$ cat src/rtl/rr_mux_arbiter.sv
// rtl/rr_mux_arbiter.sv - four-port round-robin arbiter driving a mux2_1-based channel mux
module mux2_1 #(
  parameter int WIDTH = 8
) (
  input  logic [WIDTH-1:0] a,
  input  logic [WIDTH-1:0] b,
  input  logic             s,
  output logic [WIDTH-1:0] y
);
  assign y = s ? b : a;
endmodule

module rr_mux_arbiter #(
  parameter int WIDTH    = 8,
  parameter int MAX_HOLD = 4
) (
  input  logic               clock,
  input  logic               reset,
  input  logic [3:0]         req,
  input  logic [4*WIDTH-1:0] in_data,
  input  logic               out_ready,
  output logic               out_valid,
  output logic [WIDTH-1:0]   out_data,
  output logic [1:0]         sel,
  output logic [3:0]         gnt,
  output logic [3:0]         ack
);

  localparam int CW = (MAX_HOLD > 1) ? $clog2(MAX_HOLD) : 1;
  localparam logic [CW-1:0] CNT_LAST = CW'(MAX_HOLD - 1);

  typedef enum logic {IDLE, BUSY} state_t;

  state_t        state, state_nx;
  logic [1:0]    ptr, ptr_nx;
  logic [1:0]    sel_nx;
  logic [3:0]    gnt_nx;
  logic [CW-1:0] cnt, cnt_nx;
  logic          accept;
  logic [1:0]    pick;
  logic          pick_vld;
  logic [1:0]    scan_idx;
  logic [WIDTH-1:0] mux_lo, mux_hi;

  // Two-level tree of 2:1 cells: sel[0] picks within a pair, sel[1] picks the pair.
  mux2_1 #(.WIDTH(WIDTH)) u_mux_lo (
    .a(in_data[0*WIDTH +: WIDTH]), .b(in_data[1*WIDTH +: WIDTH]), .s(sel[0]), .y(mux_lo)
  );
  mux2_1 #(.WIDTH(WIDTH)) u_mux_hi (
    .a(in_data[2*WIDTH +: WIDTH]), .b(in_data[3*WIDTH +: WIDTH]), .s(sel[0]), .y(mux_hi)
  );
  mux2_1 #(.WIDTH(WIDTH)) u_mux_out (
    .a(mux_lo), .b(mux_hi), .s(sel[1]), .y(out_data)
  );

  // Round-robin scan from ptr; walking offsets high-to-low lets the nearest requester win.
  always_comb begin
    pick     = ptr;
    pick_vld = 1'b0;
    scan_idx = ptr;
    for (int k = 3; k >= 0; k--) begin
      scan_idx = ptr + 2'(k);
      if (req[scan_idx]) begin
        pick     = scan_idx;
        pick_vld = 1'b1;
      end
    end
  end

  // State register: grant bookkeeping, cleared synchronously by reset.
  always_ff @(posedge clock) begin
    if (reset) begin
      state <= IDLE;
      ptr   <= 2'd0;
      sel   <= 2'd0;
      gnt   <= 4'd0;
      cnt   <= '0;
    end else begin
      state <= state_nx;
      ptr   <= ptr_nx;
      sel   <= sel_nx;
      gnt   <= gnt_nx;
      cnt   <= cnt_nx;
    end
  end

  // Next-state logic: grant from IDLE, count beats and release from BUSY.
  always_comb begin
    state_nx = state;
    ptr_nx   = ptr;
    sel_nx   = sel;
    gnt_nx   = gnt;
    cnt_nx   = cnt;
    case (state)
      IDLE: begin
        if (pick_vld) begin
          state_nx = BUSY;
          sel_nx   = pick;
          gnt_nx   = 4'b0001 << pick;
          cnt_nx   = '0;
        end
      end
      BUSY: begin
        if (!req[sel] || (accept && cnt == CNT_LAST)) begin
          // Release: the winner's successor gets first look next time; sel keeps the winner.
          state_nx = IDLE;
          gnt_nx   = 4'd0;
          ptr_nx   = sel + 2'd1;
          cnt_nx   = '0;
        end else if (accept) begin
          cnt_nx = cnt + CW'(1);
        end
      end
      default: begin
        state_nx = IDLE;
        gnt_nx   = 4'd0;
        cnt_nx   = '0;
      end
    endcase
  end

  // Outputs: a beat moves only while granted, never in a reset cycle.
  always_comb begin
    out_valid = (state == BUSY) && req[sel] && !reset;
    accept    = out_valid && out_ready;
    ack       = accept ? gnt : 4'd0;
  end

endmodule

$ cat config.mk
export PLATFORM = asap7
export DESIGN_NAME = rr_mux_arbiter
export DESIGN_NICKNAME = d
export VERILOG_FILES = /design/src/rtl/rr_mux_arbiter.sv
export SDC_FILE = /design/constraint.sdc
export NUM_CORES = 1
export LEC_CHECK = 0
export BUFFER_PORTS_ARGS = -buffer_cell BUFx4_ASAP7_75t_R
export CORE_ASPECT_RATIO = 1.4
export CORE_MARGIN = 1
export CORE_UTILIZATION = 45
export CORNER = TC
export CTS_CLUSTER_SIZE = 16
export DETAILED_ROUTE_END_ITERATION = 12
export HOLD_SLACK_MARGIN = 6.0
export PLACE_DENSITY = 0.8
export SLEW_MARGIN = 5
export SYNTH_ARGS = -nofsm -noshare
export SYNTH_HDL_FRONTEND = slang
export SYNTH_HIERARCHICAL = 1
export SYNTH_MINIMUM_KEEP_SIZE = 0
export SYNTH_SLANG_ARGS = --single-unit
$ cat constraint.sdc
# times in ps, capacitances in fF
create_clock -name clock -period 450 [get_ports clock]
set_input_delay 22.5 -clock clock [delete_from_list [all_inputs] [get_ports clock]]
set_output_delay 22.5 -clock clock [all_outputs]
set_load 3 [all_outputs]
==> impl_metrics.prom, run 1 <==
# TYPE chip_impl_metric gauge
chip_impl_info{name="run_status",value="finished clean"} 1
chip_impl_metric{name="clock_buffer_depth",unit=""} 2
chip_impl_metric{name="ff2ff_setup_slack",unit="ps"} 186
chip_impl_metric{name="synth_top_cell_area_share",unit=""} 0.217
chip_impl_metric{name="num_antenna_cells",unit=""} 0
chip_impl_metric{name="syn-instance-count",unit=""} 136
chip_impl_metric{name="route.m3.wl",unit="um"} 206
chip_impl_metric{name="numCtsBuffers",unit=""} 3
chip_impl_metric{name="die_outline_area",unit="um2"} 60.0
chip_impl_metric{name="yosys.cell_types.count",unit=""} 24
chip_impl_metric{name="grt_use_total",unit=""} 0.0801
chip_impl_metric{name="crit_fanout",unit=""} 22
chip_impl_metric{name="final.min_clock_period",unit="ps"} 349
chip_impl_metric{name="drc_errors",unit=""} 0
chip_impl_metric{name="grt_pass1_vias",unit=""} 1456
chip_impl_metric{name="die_width",unit="um"} 6.84
chip_impl_metric{name="core_region_area",unit="um2"} 31.1
chip_impl_metric{name="synth_area_per_cell",unit="um2"} 0.109
chip_impl_metric{name="p_leak",unit="nW"} 21.2
chip_impl_metric{name="count_of_nets_left_with_antenna_violations_after_detail_routing",unit=""} 0
chip_impl_metric{name="globalRouteOverflowTotal",unit=""} 0
chip_impl_metric{name="post_drt_via_cell_ratio",unit=""} 5.91
chip_impl_metric{name="final.hold.worst_slack",unit="ps"} 19.4
chip_impl_metric{name="clk_latency",unit="ps"} 40
chip_impl_metric{name="cp.required",unit="ps"} 428
chip_impl_metric{name="start_util",unit=""} 0.474
chip_impl_metric{name="wirelength_m2",unit="um"} 137
chip_impl_metric{name="worst_clock_skew",unit="ps"} 2.23
chip_impl_info{name="yosys.cell_count.top_type",value="AND2x2_ASAP7_75t_R"} 1
chip_impl_metric{name="synth_async_sr_flop_share",unit=""} 0
chip_impl_metric{name="fin_tns_setup",unit="ps"} 0
chip_impl_metric{name="drtIter0Drc",unit=""} 33
chip_impl_metric{name="crit_path_max_incr_delay",unit="ps"} 67
chip_impl_info{name="synth_largest_area_cell",value="DFFHQNx1_ASAP7_75t_R"} 1
chip_impl_metric{name="cts_resized",unit=""} 0
chip_impl_metric{name="seq_area_frac_synth",unit=""} 0.217
chip_impl_metric{name="layout_worst_path_cycle_share",unit=""} 0.775
chip_impl_metric{name="fraction_of_final_layout_cells_with_drive_strength_greater_than_1",unit=""} 0.670
chip_impl_metric{name="rows",unit=""} 24
chip_impl_metric{name="final.setup.worst_slack",unit="ps"} 101
chip_impl_info{name="hold_path.class",value="primary input to flop"} 1
chip_impl_metric{name="dp_hpwl",unit="um"} 345
chip_impl_metric{name="dp_worst_setup_slack",unit="ps"} 150
chip_impl_metric{name="fillCellCount",unit=""} 191
chip_impl_metric{name="synthesis.area",unit="um2"} 14.8
chip_impl_metric{name="fin_util",unit=""} 0.715
chip_impl_metric{name="num_io_pins",unit=""} 58
chip_impl_metric{name="route.detailed.wl_per_inst",unit="um"} 1.61
chip_impl_metric{name="area.growth.synth_to_final",unit="%"} 50.7
chip_impl_info{name="rsz0062_at_grt",value="false"} 1
chip_impl_metric{name="timing.slew.headroom",unit=""} 0.762
chip_impl_metric{name="drv_cap",unit=""} 0
chip_impl_metric{name="grt_max_degree",unit=""} 23
chip_impl_info{name="cts_tree",value="done"} 1
chip_impl_metric{name="ys.warnings.count",unit=""} 35
chip_impl_metric{name="gp_congestion",unit=""} 0.488
chip_impl_info{name="timing.critical_path.from_type",value="flop"} 1
chip_impl_metric{name="synth.ff_latch_count",unit=""} 11
chip_impl_metric{name="p_per_area",unit="nW/um2"} 5520
chip_impl_metric{name="io_buffer_count",unit=""} 57
chip_impl_info{name="synth-main-ff-cell",value="DFFHQNx1_ASAP7_75t_R"} 1
chip_impl_metric{name="worst_max_slew_pin_slew",unit="ps"} 76.2
chip_impl_info{name="timing.critical_path.cells",value="INVx3 > OA211x2 > OR3x1 > OR3x2 > NOR2x1 > BUFx4"} 1
chip_impl_metric{name="wl",unit="um"} 395
chip_impl_info{name="crit_type",value="flop to output pin"} 1
chip_impl_metric{name="worst_setup_hold_path_clk_slew",unit="ps"} 21
chip_impl_metric{name="clock-sinks",unit=""} 11
chip_impl_info{name="worstSetupEndpointType",value="output pin"} 1
chip_impl_metric{name="finish.net_count",unit=""} 237
chip_impl_metric{name="finalNonFillerCells",unit=""} 245
chip_impl_metric{name="dp_cells",unit=""} 240
chip_impl_info{name="slowest_stage",value="DFFHQNx1_ASAP7_75t_R"} 1
chip_impl_metric{name="cts_htree_levels",unit=""} 1
chip_impl_metric{name="vias",unit=""} 1447
chip_impl_metric{name="max_freq",unit="GHz"} 2.87
chip_impl_metric{name="vdd.ir_drop.worst",unit="mV"} 2.02
chip_impl_metric{name="synth_nets",unit=""} 175
chip_impl_metric{name="hold_violations",unit=""} 0
chip_impl_metric{name="wire_length_on_m4",unit="um"} 20
chip_impl_metric{name="die_height",unit="um"} 8.78
chip_impl_info{name="cts_root_buffer",value="BUFx2_ASAP7_75t_R"} 1
chip_impl_metric{name="grt_pass1_wl",unit="um"} 637
chip_impl_info{name="post_synth_main_area_contributors",value="DFFHQNx1_ASAP7_75t_R 22%, AO21x2_ASAP7_75t_R 17%, AND2x2_ASAP7_75t_R 15%"} 1
chip_impl_metric{name="worstPathArrival",unit="ps"} 326
chip_impl_info{name="synth.cells.most_frequent",value="25 x AND2x2_ASAP7_75t_R, 24 x AO21x2_ASAP7_75t_R, 15 x INVx1_ASAP7_75t_R"} 1
chip_impl_metric{name="slew_violations",unit=""} 0
chip_impl_metric{name="finalSetupViolations",unit=""} 0
chip_impl_metric{name="drt_pass_1_iters",unit=""} 2
-- per-stage QoR --
stage,power (mW),area [um2]
CTS,0.123,22.3
floorplan,0.0816,14.8
detailed placement,0.106,21.9
global route,0.126,22.3
finish,0.123,22.3
global placement,0.105,21.9
-- sequential cells by signal, summed over array words and instances (netlist names) --
| register | flops |
|---|---|
| cnt | 2 |
| gnt | 4 |
| ptr | 2 |
| sel | 2 |
| state | 1 |
-- layout by cell type (no fill, tap or decap), types with 5 or more instances in the layout --
master / n
BUFx4_ASAP7_75t_R: 57
AO21x2_ASAP7_75t_R: 24
AND2x2_ASAP7_75t_R: 25
AO21x1_ASAP7_75t_R: 5
INVx1_ASAP7_75t_R: 15
NOR2x1_ASAP7_75t_R: 6
BUFx2_ASAP7_75t_R: 5
OA211x2_ASAP7_75t_R: 7
DFFHQNx1_ASAP7_75t_R: 11
OR3x1_ASAP7_75t_R: 5
NAND2x1_ASAP7_75t_R: 9
-- layout make-up --
type | instances | area (um2) | share of cell area
flip-flops and latches | 11 | 3.21 | 0.144
multi-input cells | 104 | 10.5 | 0.472
inverters | 20 | 0.962 | 0.0432
well taps | 48 | 1.40 | 0.0629
clock buffers | 4 | 0.292 | 0.0131
repair buffers | 58 | 5.89 | 0.265
-- critical path: cells and delay by family, from the launching register on --
kind            cells  cell delay (ps)
compound gates      1               52
buf+inv             2               59
flops               1               67
simple gates        3              105
-- power by group --
group	internal (mW)	total, mW	leakage, nW	switching, mW
logic	0.0389	0.0676	18.5	0.0286
clock network	0.00900	0.0185	0.273	0.00949
registers	0.0330	0.0369	2.46	0.00385
total	0.0809	0.123	21.2	0.0419
-- kinds of logic after synthesis --
family,after synthesis,share of synthesized area
compound gates,50,0.382
xor+xnor,1,0.0109
simple gates,53,0.319
flops,11,0.217
buf+inv,21,0.0711
-- what timing repair did --
item                                   CTS  global route
endpoints found under the hold margin    2             0
setup buffers                            0             0
hold buffers                             1             0
-- final timing paths --
path         startpoint  cells past startpoint  endpoint
max              sel[0]                      6    ack[1]
min               reset                      3    cnt[1]
max reg2reg      sel[0]                      5    gnt[2]
min reg2reg      gnt[0]                      1    gnt[0]
-- metal layers --
metal,part of all wire,global-route usage,up-vias
M5,0.078,0.0373,0
M6,0,0,0
M4,0.051,0.0142,40
M2,0.35,0.158,735
M7,0,0,-
M3,0.52,0.175,83
M1,-,-,589
Note: power is estimated with default switching activity, not from simulation.
==> run 2, diff against run 1 <==
--- a/config.mk
+++ b/config.mk
@@ -5,6 +5,7 @@
 export SDC_FILE = /design/constraint.sdc
 export NUM_CORES = 1
 export LEC_CHECK = 0
+export ABC_AREA = 1
 export BUFFER_PORTS_ARGS = -buffer_cell BUFx4_ASAP7_75t_R
 export CORE_ASPECT_RATIO = 1.4
 export CORE_MARGIN = 1
@@ -13,7 +14,7 @@
 export CTS_CLUSTER_SIZE = 16
 export DETAILED_ROUTE_END_ITERATION = 12
 export HOLD_SLACK_MARGIN = 6.0
-export PLACE_DENSITY = 0.8
+export PLACE_DENSITY = 0.76
 export SLEW_MARGIN = 5
 export SYNTH_ARGS = -nofsm -noshare
 export SYNTH_HDL_FRONTEND = slang
==> constraint.sdc (replaced) <==
# times in ps, capacitances in fF
create_clock -name clock -period 280 [get_ports clock]
set_input_delay 14 -clock clock [delete_from_list [all_inputs] [get_ports clock]]
set_output_delay 14 -clock clock [all_outputs]
set_load 3 [all_outputs]
==> run 2 against run 1 <==
Against the previous run: the flow now finishes with violations (negative setup slack); power grew to 4.4 times the previous value; global-route usage shrank 0.98 points; sequential cell count is the same; critical path type unchanged; count of clock-buffer cells in the layout is the same; critical path depth grew 3; non-clock buffer count grew 24; sequential power grew 120%.
==> impl_metrics.prom, run 2 <==
# TYPE chip_impl_metric gauge
chip_impl_metric{name="die_outline_area",unit="um2"} 92.7
chip_impl_metric{name="grt_use_total",unit=""} 0.0704
chip_impl_metric{name="wirelength_m2",unit="um"} 160
chip_impl_metric{name="clock_buffer_depth",unit=""} 2
chip_impl_info{name="violations_in_the_final_reports",value="negative setup slack"} 1
chip_impl_metric{name="worst-path-stages",unit=""} 9
chip_impl_info{name="cts_root_buffer",value="BUFx2_ASAP7_75t_R"} 1
chip_impl_metric{name="drc_errors",unit=""} 0
chip_impl_metric{name="synth_simple_gate_area_frac",unit=""} 0.534
chip_impl_metric{name="die_height",unit="um"} 11.0
chip_impl_metric{name="rows",unit=""} 33
chip_impl_metric{name="count_of_nets_left_with_antenna_violations_after_detail_routing",unit=""} 0
chip_impl_info{name="run_status",value="finished with violations"} 1
chip_impl_metric{name="layout_worst_path_cycle_share",unit=""} 1.06
chip_impl_metric{name="start_util",unit=""} 0.458
chip_impl_metric{name="clk_latency",unit="ps"} 41
chip_impl_metric{name="worst_max_slew_pin_slew",unit="ps"} 76.7
chip_impl_metric{name="gp_congestion",unit=""} 0.527
chip_impl_info{name="layout.cells.most_common",value="NAND2x2_ASAP7_75t_R"} 1
chip_impl_metric{name="fin_tns_setup",unit="ps"} -91.9
chip_impl_metric{name="power.share.sequential",unit=""} 0.150
chip_impl_metric{name="syn-instance-count",unit=""} 206
chip_impl_metric{name="power.switching_fraction",unit=""} 0.494
chip_impl_metric{name="ys.warnings.count",unit=""} 35
chip_impl_metric{name="route.m3.wl",unit="um"} 277
chip_impl_metric{name="worstPathArrival",unit="ps"} 282
chip_impl_metric{name="synth.ff_latch_count",unit=""} 11
chip_impl_info{name="hold_path.class",value="primary input to flop"} 1
chip_impl_info{name="yosys.cell_count.top_type",value="NAND2x2_ASAP7_75t_R"} 1
chip_impl_metric{name="num_io_pins",unit=""} 58
chip_impl_metric{name="grt_pass1_wl",unit="um"} 842
chip_impl_metric{name="finish.net_count",unit=""} 325
chip_impl_info{name="timing.critical_path.cells",value="OAI21x1 > NOR2x2 > OAI21x1 > NOR2x2 > BUFx6f > NAND2x2 > BUFx6f > NOR2x1 > BUFx6f"} 1
chip_impl_metric{name="synthXorXnorAreaFrac",unit=""} 0.0185
chip_impl_metric{name="area_fraction_in_compound_gates_after_synthesis",unit=""} 0.194
chip_impl_info{name="rsz0062_at_grt",value="true"} 1
chip_impl_metric{name="fraction_of_final_layout_cells_with_drive_strength_greater_than_1",unit=""} 0.579
chip_impl_metric{name="synth_area_per_cell",unit="um2"} 0.126
chip_impl_metric{name="slew_violations",unit=""} 0
chip_impl_metric{name="fillCellCount",unit=""} 321
chip_impl_metric{name="final.setup.worst_slack",unit="ps"} -15.6
chip_impl_metric{name="drv_cap",unit=""} 0
chip_impl_metric{name="numCtsBuffers",unit=""} 3
chip_impl_metric{name="drt_pass_1_iters",unit=""} 2
chip_impl_info{name="crit_family",value="flip-flops"} 1
chip_impl_metric{name="p_leak",unit="nW"} 34.0
chip_impl_metric{name="dp_hpwl",unit="um"} 429
chip_impl_metric{name="grt_pass1_vias",unit=""} 1938
chip_impl_metric{name="power.clock.fraction",unit=""} 0.056
chip_impl_info{name="worstSetupEndpointType",value="output pin"} 1
chip_impl_metric{name="clock-sinks",unit=""} 11
chip_impl_metric{name="cts_htree_levels",unit=""} 1
chip_impl_metric{name="cp.required",unit="ps"} 266
chip_impl_metric{name="combPwrFrac",unit=""} 0.793
chip_impl_metric{name="timing.slew.headroom",unit=""} 0.760
chip_impl_info{name="slowest_stage",value="DFFHQNx2_ASAP7_75t_R"} 1
chip_impl_info{name="cts_tree",value="done"} 1
chip_impl_metric{name="fin_util",unit=""} 0.640
chip_impl_metric{name="synthesis.area",unit="um2"} 26.0
chip_impl_metric{name="worst_setup_hold_path_clk_slew",unit="ps"} 21
chip_impl_info{name="crit_type",value="flop to output pin"} 1
chip_impl_metric{name="drtIter0Drc",unit=""} 14
chip_impl_metric{name="worst_clock_skew",unit="ps"} 2.45
chip_impl_metric{name="area.growth.synth_to_final",unit="%"} 39.7
chip_impl_metric{name="wire_length_on_m4",unit="um"} 36
chip_impl_info{name="synth.cells.most_frequent",value="50 x NAND2x2_ASAP7_75t_R, 40 x NAND2x1_ASAP7_75t_R, 18 x OAI21x1_ASAP7_75t_R"} 1
chip_impl_info{name="synth_comb_area_leader",value="simple AND/OR/NAND/NOR gates"} 1
chip_impl_metric{name="vdd.ir_drop.worst",unit="mV"} 2.92
chip_impl_metric{name="synth_async_sr_flop_share",unit=""} 0
chip_impl_metric{name="total_switching_power",unit="mW"} 0.267
chip_impl_metric{name="synth_top_cell_area_share",unit=""} 0.280
chip_impl_metric{name="die_width",unit="um"} 8.43
chip_impl_metric{name="cellInternalPower",unit="mW"} 0.274
chip_impl_metric{name="num_antenna_cells",unit=""} 0
chip_impl_metric{name="crit_fanout",unit=""} 4
chip_impl_metric{name="crit_path_max_incr_delay",unit="ps"} 79
chip_impl_metric{name="globalRouteOverflowTotal",unit=""} 0
chip_impl_metric{name="max_freq",unit="GHz"} 3.38
chip_impl_metric{name="hold_violations",unit=""} 0
chip_impl_info{name="reg2reg_from",value="sel[1]"} 1
chip_impl_metric{name="critical_path.n_buffers_inverters",unit=""} 3
chip_impl_metric{name="route.detailed.wl_per_inst",unit="um"} 1.42
chip_impl_info{name="timing.critical_path.from",value="sel[1]"} 1
chip_impl_metric{name="synth_nets",unit=""} 245
chip_impl_metric{name="largest_register_ff_count",unit=""} 4
chip_impl_metric{name="ff2ff_setup_slack",unit="ps"} -10
chip_impl_info{name="crit-reg2reg-capture",value="gnt[0]"} 1
chip_impl_metric{name="yosys.cell_types.count",unit=""} 27
chip_impl_info{name="regMostFlops",value="gnt"} 1
chip_impl_metric{name="post_drt_via_cell_ratio",unit=""} 5.40
chip_impl_metric{name="worst_r2r_path_depth",unit=""} 9
chip_impl_info{name="critPathCapture",value="ack[2]"} 1
chip_impl_metric{name="seq_area_frac_synth",unit=""} 0.123
chip_impl_metric{name="finalSetupViolations",unit=""} 8
chip_impl_metric{name="io_buffer_count",unit=""} 57
chip_impl_metric{name="core_region_area",unit="um2"} 56.8
chip_impl_metric{name="yosys.area_share.adder",unit=""} 0
chip_impl_metric{name="wl",unit="um"} 497
chip_impl_info{name="synth-main-ff-cell",value="DFFHQNx1_ASAP7_75t_R"} 1
chip_impl_metric{name="p_per_area",unit="nW/um2"} 14900
chip_impl_info{name="post_synth_main_area_contributors",value="NAND2x2_ASAP7_75t_R 28%, NAND2x1_ASAP7_75t_R 13%, DFFHQNx1_ASAP7_75t_R 12%"} 1
chip_impl_info{name="cpMostUsedCell",value="BUFx6f_ASAP7_75t_R"} 1
chip_impl_info{name="synth_largest_area_cell",value="NAND2x2_ASAP7_75t_R"} 1
chip_impl_info{name="timing.critical_path.from_type",value="flop"} 1
chip_impl_metric{name="grt_max_degree",unit=""} 20
chip_impl_metric{name="final.min_clock_period",unit="ps"} 296
chip_impl_info{name="layout.cells.most_common_list",value="53 x NAND2x2_ASAP7_75t_R, 44 x BUFx4_ASAP7_75t_R, 37 x NAND2x1_ASAP7_75t_R, 18 x OAI21x1_ASAP7_75t_R"} 1
chip_impl_metric{name="vias",unit=""} 1894
-- run 2: changes by cell type after synthesis, moves of 4 or more --
cell and delta:
AND2x2_ASAP7_75t_R -19, AO21x2_ASAP7_75t_R -23, AOI21x1_ASAP7_75t_R +13, NAND2x1_ASAP7_75t_R +31, NAND2x2_ASAP7_75t_R +50, NOR2x1_ASAP7_75t_R +7, OA211x2_ASAP7_75t_R -7, OAI21x1_ASAP7_75t_R +18
OAI22x1_ASAP7_75t_R -4, OR3x1_ASAP7_75t_R -5
-- run 2: layout make-up --
cell class / instances / area [um2] / area share
Multi-Input combinational cell: 167 / 19.6 / 0.539
Timing Repair Buffer: 82 / 9.11 / 0.251
Sequential cell: 11 / 3.22 / 0.0886
Inverter: 21 / 2.22 / 0.0609
Tap cell: 66 / 1.92 / 0.0529
Clock buffer: 4 / 0.292 / 0.00802
-- run 2: power groups by stage --
stage / clock (mW) / combinational, mW / sequential, mW
final: 0.0305 / 0.430 / 0.0814
after global routing: 0.0324 / 0.449 / 0.0824
after CTS: 0.0310 / 0.400 / 0.0812
after detailed placement: 0 / 0.390 / 0.0834
after global placement: 0 / 0.388 / 0.0833
after floorplan: 0 / 0.322 / 0.0796
-- run 2: logic make-up after synthesis --
kind of cell,Yosys count
and+or+nand+nor,119
AOI/OAI and AO/OA,45
buffers and inverters,28
DFF,11
xor gates and xnor gates,3
-- run 2: per-stage QoR --
| stage | total power [mW] | std cells | hold slack (ps) | instance area [um2] | worst slack, ps |
|---|---|---|---|---|---|
| after floorplan | 0.401 | 206 | 32.4 | 26.0 | -0.946 |
| after global placement | 0.471 | 335 | 39.1 | 33.9 | 8.54 |
| after detailed placement | 0.473 | 335 | 39.2 | 33.9 | 3.28 |
| after CTS | 0.512 | 345 | 7.78 | 35.0 | -16.9 |
| after global routing | 0.564 | 351 | 8.80 | 36.4 | -27.7 |
| final | 0.542 | 351 | 8.87 | 36.4 | -15.6 |
-- run 2: tightest hold or removal path, cell delays in order --
cell and delay [ps]:
BUFx2_ASAP7_75t_R 13, BUFx4_ASAP7_75t_R 27, AOI21x1_ASAP7_75t_R 10
-- run 2: per-layer routing --
layer  share of wire  track usage  up-vias
M4             0.072       0.0166       32
M7                 0            0        -
M5             0.046       0.0237        0
M2              0.32        0.136      989
M3              0.56        0.161       73
M6                 0            0        0
M1                 -            -      800
-- run 2: how the worst min path moves through the flow --
stage                   start     end  slack [ps]  cells past startpoint
finish                  reset  ptr[1]           9                      3
detailed placement      reset  ptr[1]          39                      2
CTS                     reset  ptr[1]           8                      3
floorplan           out_ready   state          32                      2
global placement        reset  ptr[1]          39                      2
global route            reset  ptr[1]           9                      3
-- run 2: what timing repair did --
action | in CTS | in global routing
resized for setup | 13 | 21
hold endpoints to repair | 2 | 0
hold buffers | 1 | 0
endpoints found under the setup margin | 12 | 19
pin swaps | 6 | 24
setup buffers | 5 | 4
gates cloned | 0 | 2
==> run 3, diff against run 2 <==
--- a/config.mk
+++ b/config.mk
@@ -5,16 +5,15 @@
 export SDC_FILE = /design/constraint.sdc
 export NUM_CORES = 1
 export LEC_CHECK = 0
-export ABC_AREA = 1
 export BUFFER_PORTS_ARGS = -buffer_cell BUFx4_ASAP7_75t_R
 export CORE_ASPECT_RATIO = 1.4
 export CORE_MARGIN = 1
-export CORE_UTILIZATION = 45
+export CORE_UTILIZATION = 43
 export CORNER = TC
 export CTS_CLUSTER_SIZE = 16
 export DETAILED_ROUTE_END_ITERATION = 12
 export HOLD_SLACK_MARGIN = 6.0
-export PLACE_DENSITY = 0.76
+export PLACE_DENSITY = 0.8
 export SLEW_MARGIN = 5
 export SYNTH_ARGS = -nofsm -noshare
 export SYNTH_HDL_FRONTEND = slang
==> run 3 against run 2 <==
Against the previous run: first-iteration DRC count increased by 57%; worst setup slack improved by 2.1 ps; sequential power fell by 28%; the flow still finishes with violations (negative setup slack); sequential cell count unchanged; sequential share of layout area up 4.5 points; largest cell class unchanged; utilization is 8.2 points higher.
==> impl_metrics.prom, run 3 (synthesis results as in run 1) <==
# TYPE chip_impl_metric gauge
chip_impl_info{name="run_status",value="finished with violations"} 1
chip_impl_info{name="violations_in_the_final_reports",value="negative setup slack"} 1
chip_impl_metric{name="fillCellCount",unit=""} 179
chip_impl_info{name="critPathCapture",value="ack[0]"} 1
chip_impl_metric{name="wl",unit="um"} 424
chip_impl_metric{name="area.growth.synth_to_final",unit="%"} 62.3
chip_impl_metric{name="io_buffer_count",unit=""} 57
chip_impl_metric{name="layout_worst_path_cycle_share",unit=""} 1.05
chip_impl_metric{name="grt_pass1_vias",unit=""} 1502
chip_impl_metric{name="fraction_of_final_layout_cells_with_drive_strength_greater_than_1",unit=""} 0.686
chip_impl_metric{name="finish.net_count",unit=""} 247
chip_impl_info{name="reg2reg_from",value="sel[1]"} 1
chip_impl_metric{name="grt_pass1_wl",unit="um"} 664
chip_impl_metric{name="route.m3.wl",unit="um"} 225
chip_impl_metric{name="worst_max_slew_pin_slew",unit="ps"} 77.8
chip_impl_info{name="timing.critical_path.cells",value="NAND2x1 > OA211x2 > OR3x1 > OR3x2 > NOR2x1 > BUFx6f"} 1
chip_impl_metric{name="final.setup.worst_slack",unit="ps"} -13.5
chip_impl_metric{name="slew_violations",unit=""} 0
chip_impl_metric{name="start_util",unit=""} 0.445
chip_impl_info{name="regMostFlops",value="gnt"} 1
chip_impl_metric{name="final.hold.worst_slack",unit="ps"} 14.6
chip_impl_info{name="cts_root_buffer",value="BUFx2_ASAP7_75t_R"} 1
chip_impl_info{name="timing.critical_path.from",value="sel[1]"} 1
chip_impl_info{name="timing.critical_path.from_type",value="flop"} 1
chip_impl_info{name="layout.cells.most_common_list",value="46 x BUFx4_ASAP7_75t_R, 24 x AO21x2_ASAP7_75t_R, 23 x AND2x2_ASAP7_75t_R, 15 x INVx1_ASAP7_75t_R, 13 x BUFx6f_ASAP7_75t_R"} 1
chip_impl_metric{name="globalRouteOverflowTotal",unit=""} 0
chip_impl_metric{name="p_per_area",unit="nW/um2"} 8980
chip_impl_info{name="layout.cells.most_common",value="BUFx4_ASAP7_75t_R"} 1
chip_impl_metric{name="cp.required",unit="ps"} 266
chip_impl_metric{name="count_of_nets_left_with_antenna_violations_after_detail_routing",unit=""} 0
chip_impl_metric{name="dp_worst_setup_slack",unit="ps"} 25.5
chip_impl_metric{name="die_width",unit="um"} 6.95
chip_impl_metric{name="worst_clock_skew",unit="ps"} 2.03
chip_impl_metric{name="core_region_area",unit="um2"} 33.2
chip_impl_metric{name="vdd.ir_drop.worst",unit="mV"} 2.65
chip_impl_metric{name="clk_latency",unit="ps"} 40
chip_impl_metric{name="cts_htree_levels",unit=""} 1
chip_impl_metric{name="power.clock.fraction",unit=""} 0.138
chip_impl_metric{name="drt_pass_1_iters",unit=""} 3
chip_impl_metric{name="crit_path_max_incr_delay",unit="ps"} 72
chip_impl_metric{name="ff_latch_area",unit="um2"} 3.21
chip_impl_info{name="hold_path.class",value="primary input to flop"} 1
chip_impl_metric{name="dp_hpwl",unit="um"} 337
chip_impl_metric{name="multiInputGateArea",unit="um2"} 10.6
chip_impl_metric{name="worst_setup_hold_path_clk_slew",unit="ps"} 20
chip_impl_metric{name="vias",unit=""} 1504
chip_impl_metric{name="worst_r2r_path_depth",unit=""} 6
chip_impl_metric{name="numCtsBuffers",unit=""} 3
chip_impl_metric{name="dp_cells",unit=""} 245
chip_impl_metric{name="combPwrFrac",unit=""} 0.590
chip_impl_metric{name="wire_length_on_m4",unit="um"} 29
chip_impl_metric{name="clock-sinks",unit=""} 11
chip_impl_metric{name="gp_congestion",unit=""} 0.505
chip_impl_metric{name="drc_errors",unit=""} 0
chip_impl_info{name="rsz0062_at_grt",value="true"} 1
chip_impl_metric{name="grt_max_degree",unit=""} 12
chip_impl_metric{name="hold_violations",unit=""} 0
chip_impl_metric{name="clock_buffer_depth",unit=""} 2
chip_impl_metric{name="final_total_power",unit="mW"} 0.215
chip_impl_metric{name="power.switching_fraction",unit=""} 0.336
chip_impl_metric{name="total_switching_power",unit="mW"} 0.0723
chip_impl_metric{name="ff2ff_setup_slack",unit="ps"} 26
chip_impl_metric{name="largest_register_ff_count",unit=""} 4
chip_impl_metric{name="number_of_instances_on_the_worst_hold_path",unit=""} 3
chip_impl_info{name="cts_tree",value="done"} 1
chip_impl_metric{name="die_outline_area",unit="um2"} 62.1
chip_impl_metric{name="max_freq",unit="GHz"} 3.41
chip_impl_metric{name="wirelength_m2",unit="um"} 140
chip_impl_metric{name="cellInternalPower",unit="mW"} 0.143
chip_impl_metric{name="route.detailed.wl_per_inst",unit="um"} 1.65
chip_impl_metric{name="finalSetupViolations",unit=""} 9
chip_impl_metric{name="final.min_clock_period",unit="ps"} 294
chip_impl_info{name="crit_type",value="flop to output pin"} 1
chip_impl_metric{name="rows",unit=""} 25
chip_impl_metric{name="num_antenna_cells",unit=""} 0
chip_impl_info{name="slowest_stage",value="DFFHQNx1_ASAP7_75t_R"} 1
chip_impl_metric{name="drv_cap",unit=""} 0
chip_impl_info{name="worstSetupEndpointType",value="output pin"} 1
chip_impl_metric{name="die_height",unit="um"} 8.93
chip_impl_metric{name="p_leak",unit="nW"} 24.5
chip_impl_metric{name="post_drt_via_cell_ratio",unit=""} 5.85
chip_impl_metric{name="worstPathArrival",unit="ps"} 280
chip_impl_metric{name="power.share.sequential",unit=""} 0.272
chip_impl_metric{name="crit_fanout",unit=""} 6
chip_impl_metric{name="grt_use_total",unit=""} 0.0829
chip_impl_metric{name="drtIter0Drc",unit=""} 22
chip_impl_metric{name="fin_util",unit=""} 0.723
chip_impl_metric{name="finalNonFillerCells",unit=""} 257
chip_impl_metric{name="num_io_pins",unit=""} 58
chip_impl_metric{name="timing.slew.headroom",unit=""} 0.757
chip_impl_info{name="crit-reg2reg-capture",value="gnt[0]"} 1
## run 3: cell count changes in the layout (fill, tap and decap cells not counted), moves of 7 or more
cell,before,now
AND2x2_ASAP7_75t_R,6,23
AO21x2_ASAP7_75t_R,1,24
AOI21x1_ASAP7_75t_R,17,4
BUFx3_ASAP7_75t_R,17,7
NAND2x1_ASAP7_75t_R,37,9
NAND2x2_ASAP7_75t_R,53,0
NOR2x1_ASAP7_75t_R,13,6
OA211x2_ASAP7_75t_R,0,7
OAI21x1_ASAP7_75t_R,18,0
## run 3: worst min-delay path by stage
stage / slack [ps] / endpoint / start
6_report: 15 / cnt[1] / reset
5_1_grt: 15 / cnt[0] / reset
4_1_cts: 13 / cnt[1] / reset
3_5_place_dp: 41 / cnt[1] / reset
3_3_place_gp: 41 / cnt[0] / reset
2_1_floorplan: 33 / cnt[0] / reset
## run 3: what timing repair did
item | in CTS | in global routing
cloned | 1 | 1
setup buffers | 2 | 5
setup endpoints to repair | 12 | 13
endpoints found under the hold margin | 3 | 0
hold buffers | 1 | 0
gates resized for setup | 10 | 20
pin swaps | 4 | 5
## run 3: stage by stage
step	setup TNS (ps)	instance area, um2
3_3_place_gp	0	22.3
6_report	-60.0	24.0
3_5_place_dp	0	22.3
5_1_grt	-129	24.0
2_1_floorplan	0	14.8
4_1_cts	-66.3	23.2
## run 3: power by group through the flow
stage	registers (mW)	clock network, mW	logic (mW)
finish	0.0585	0.0297	0.127
global placement	0.0603	0	0.111
global route	0.0588	0.0315	0.132
floorplan	0.0604	0	0.0708
CTS	0.0585	0.0303	0.118
detailed placement	0.0604	0	0.113
## run 3: worst max-delay path: cells and delay by family, from the launching register on
kind,cells,cell delay (ps)
buffers and inverters,1,20
AO/OA/AOI/OAI,1,38
flip-flops,1,72
AND/OR/NAND/NOR,4,108
## run 3: layout make-up
class,count,share of cell area
multi-input cells,104,0.443
inverters,20,0.0414
clock buffers,4,0.0122
repair buffers,68,0.308
well taps,50,0.0608
flip-flops and latches,11,0.134
## run 3: layer usage
| layer | global-route usage | part of all wire | vias up |
|---|---|---|---|
| M1 | - | - | 609 |
| M2 | 0.156 | 0.33 | 764 |
| M3 | 0.186 | 0.53 | 95 |
| M4 | 0.0205 | 0.068 | 36 |
| M5 | 0.0363 | 0.066 | 0 |
| M6 | 0 | 0 | 0 |
| M7 | 0 | 0 | - |
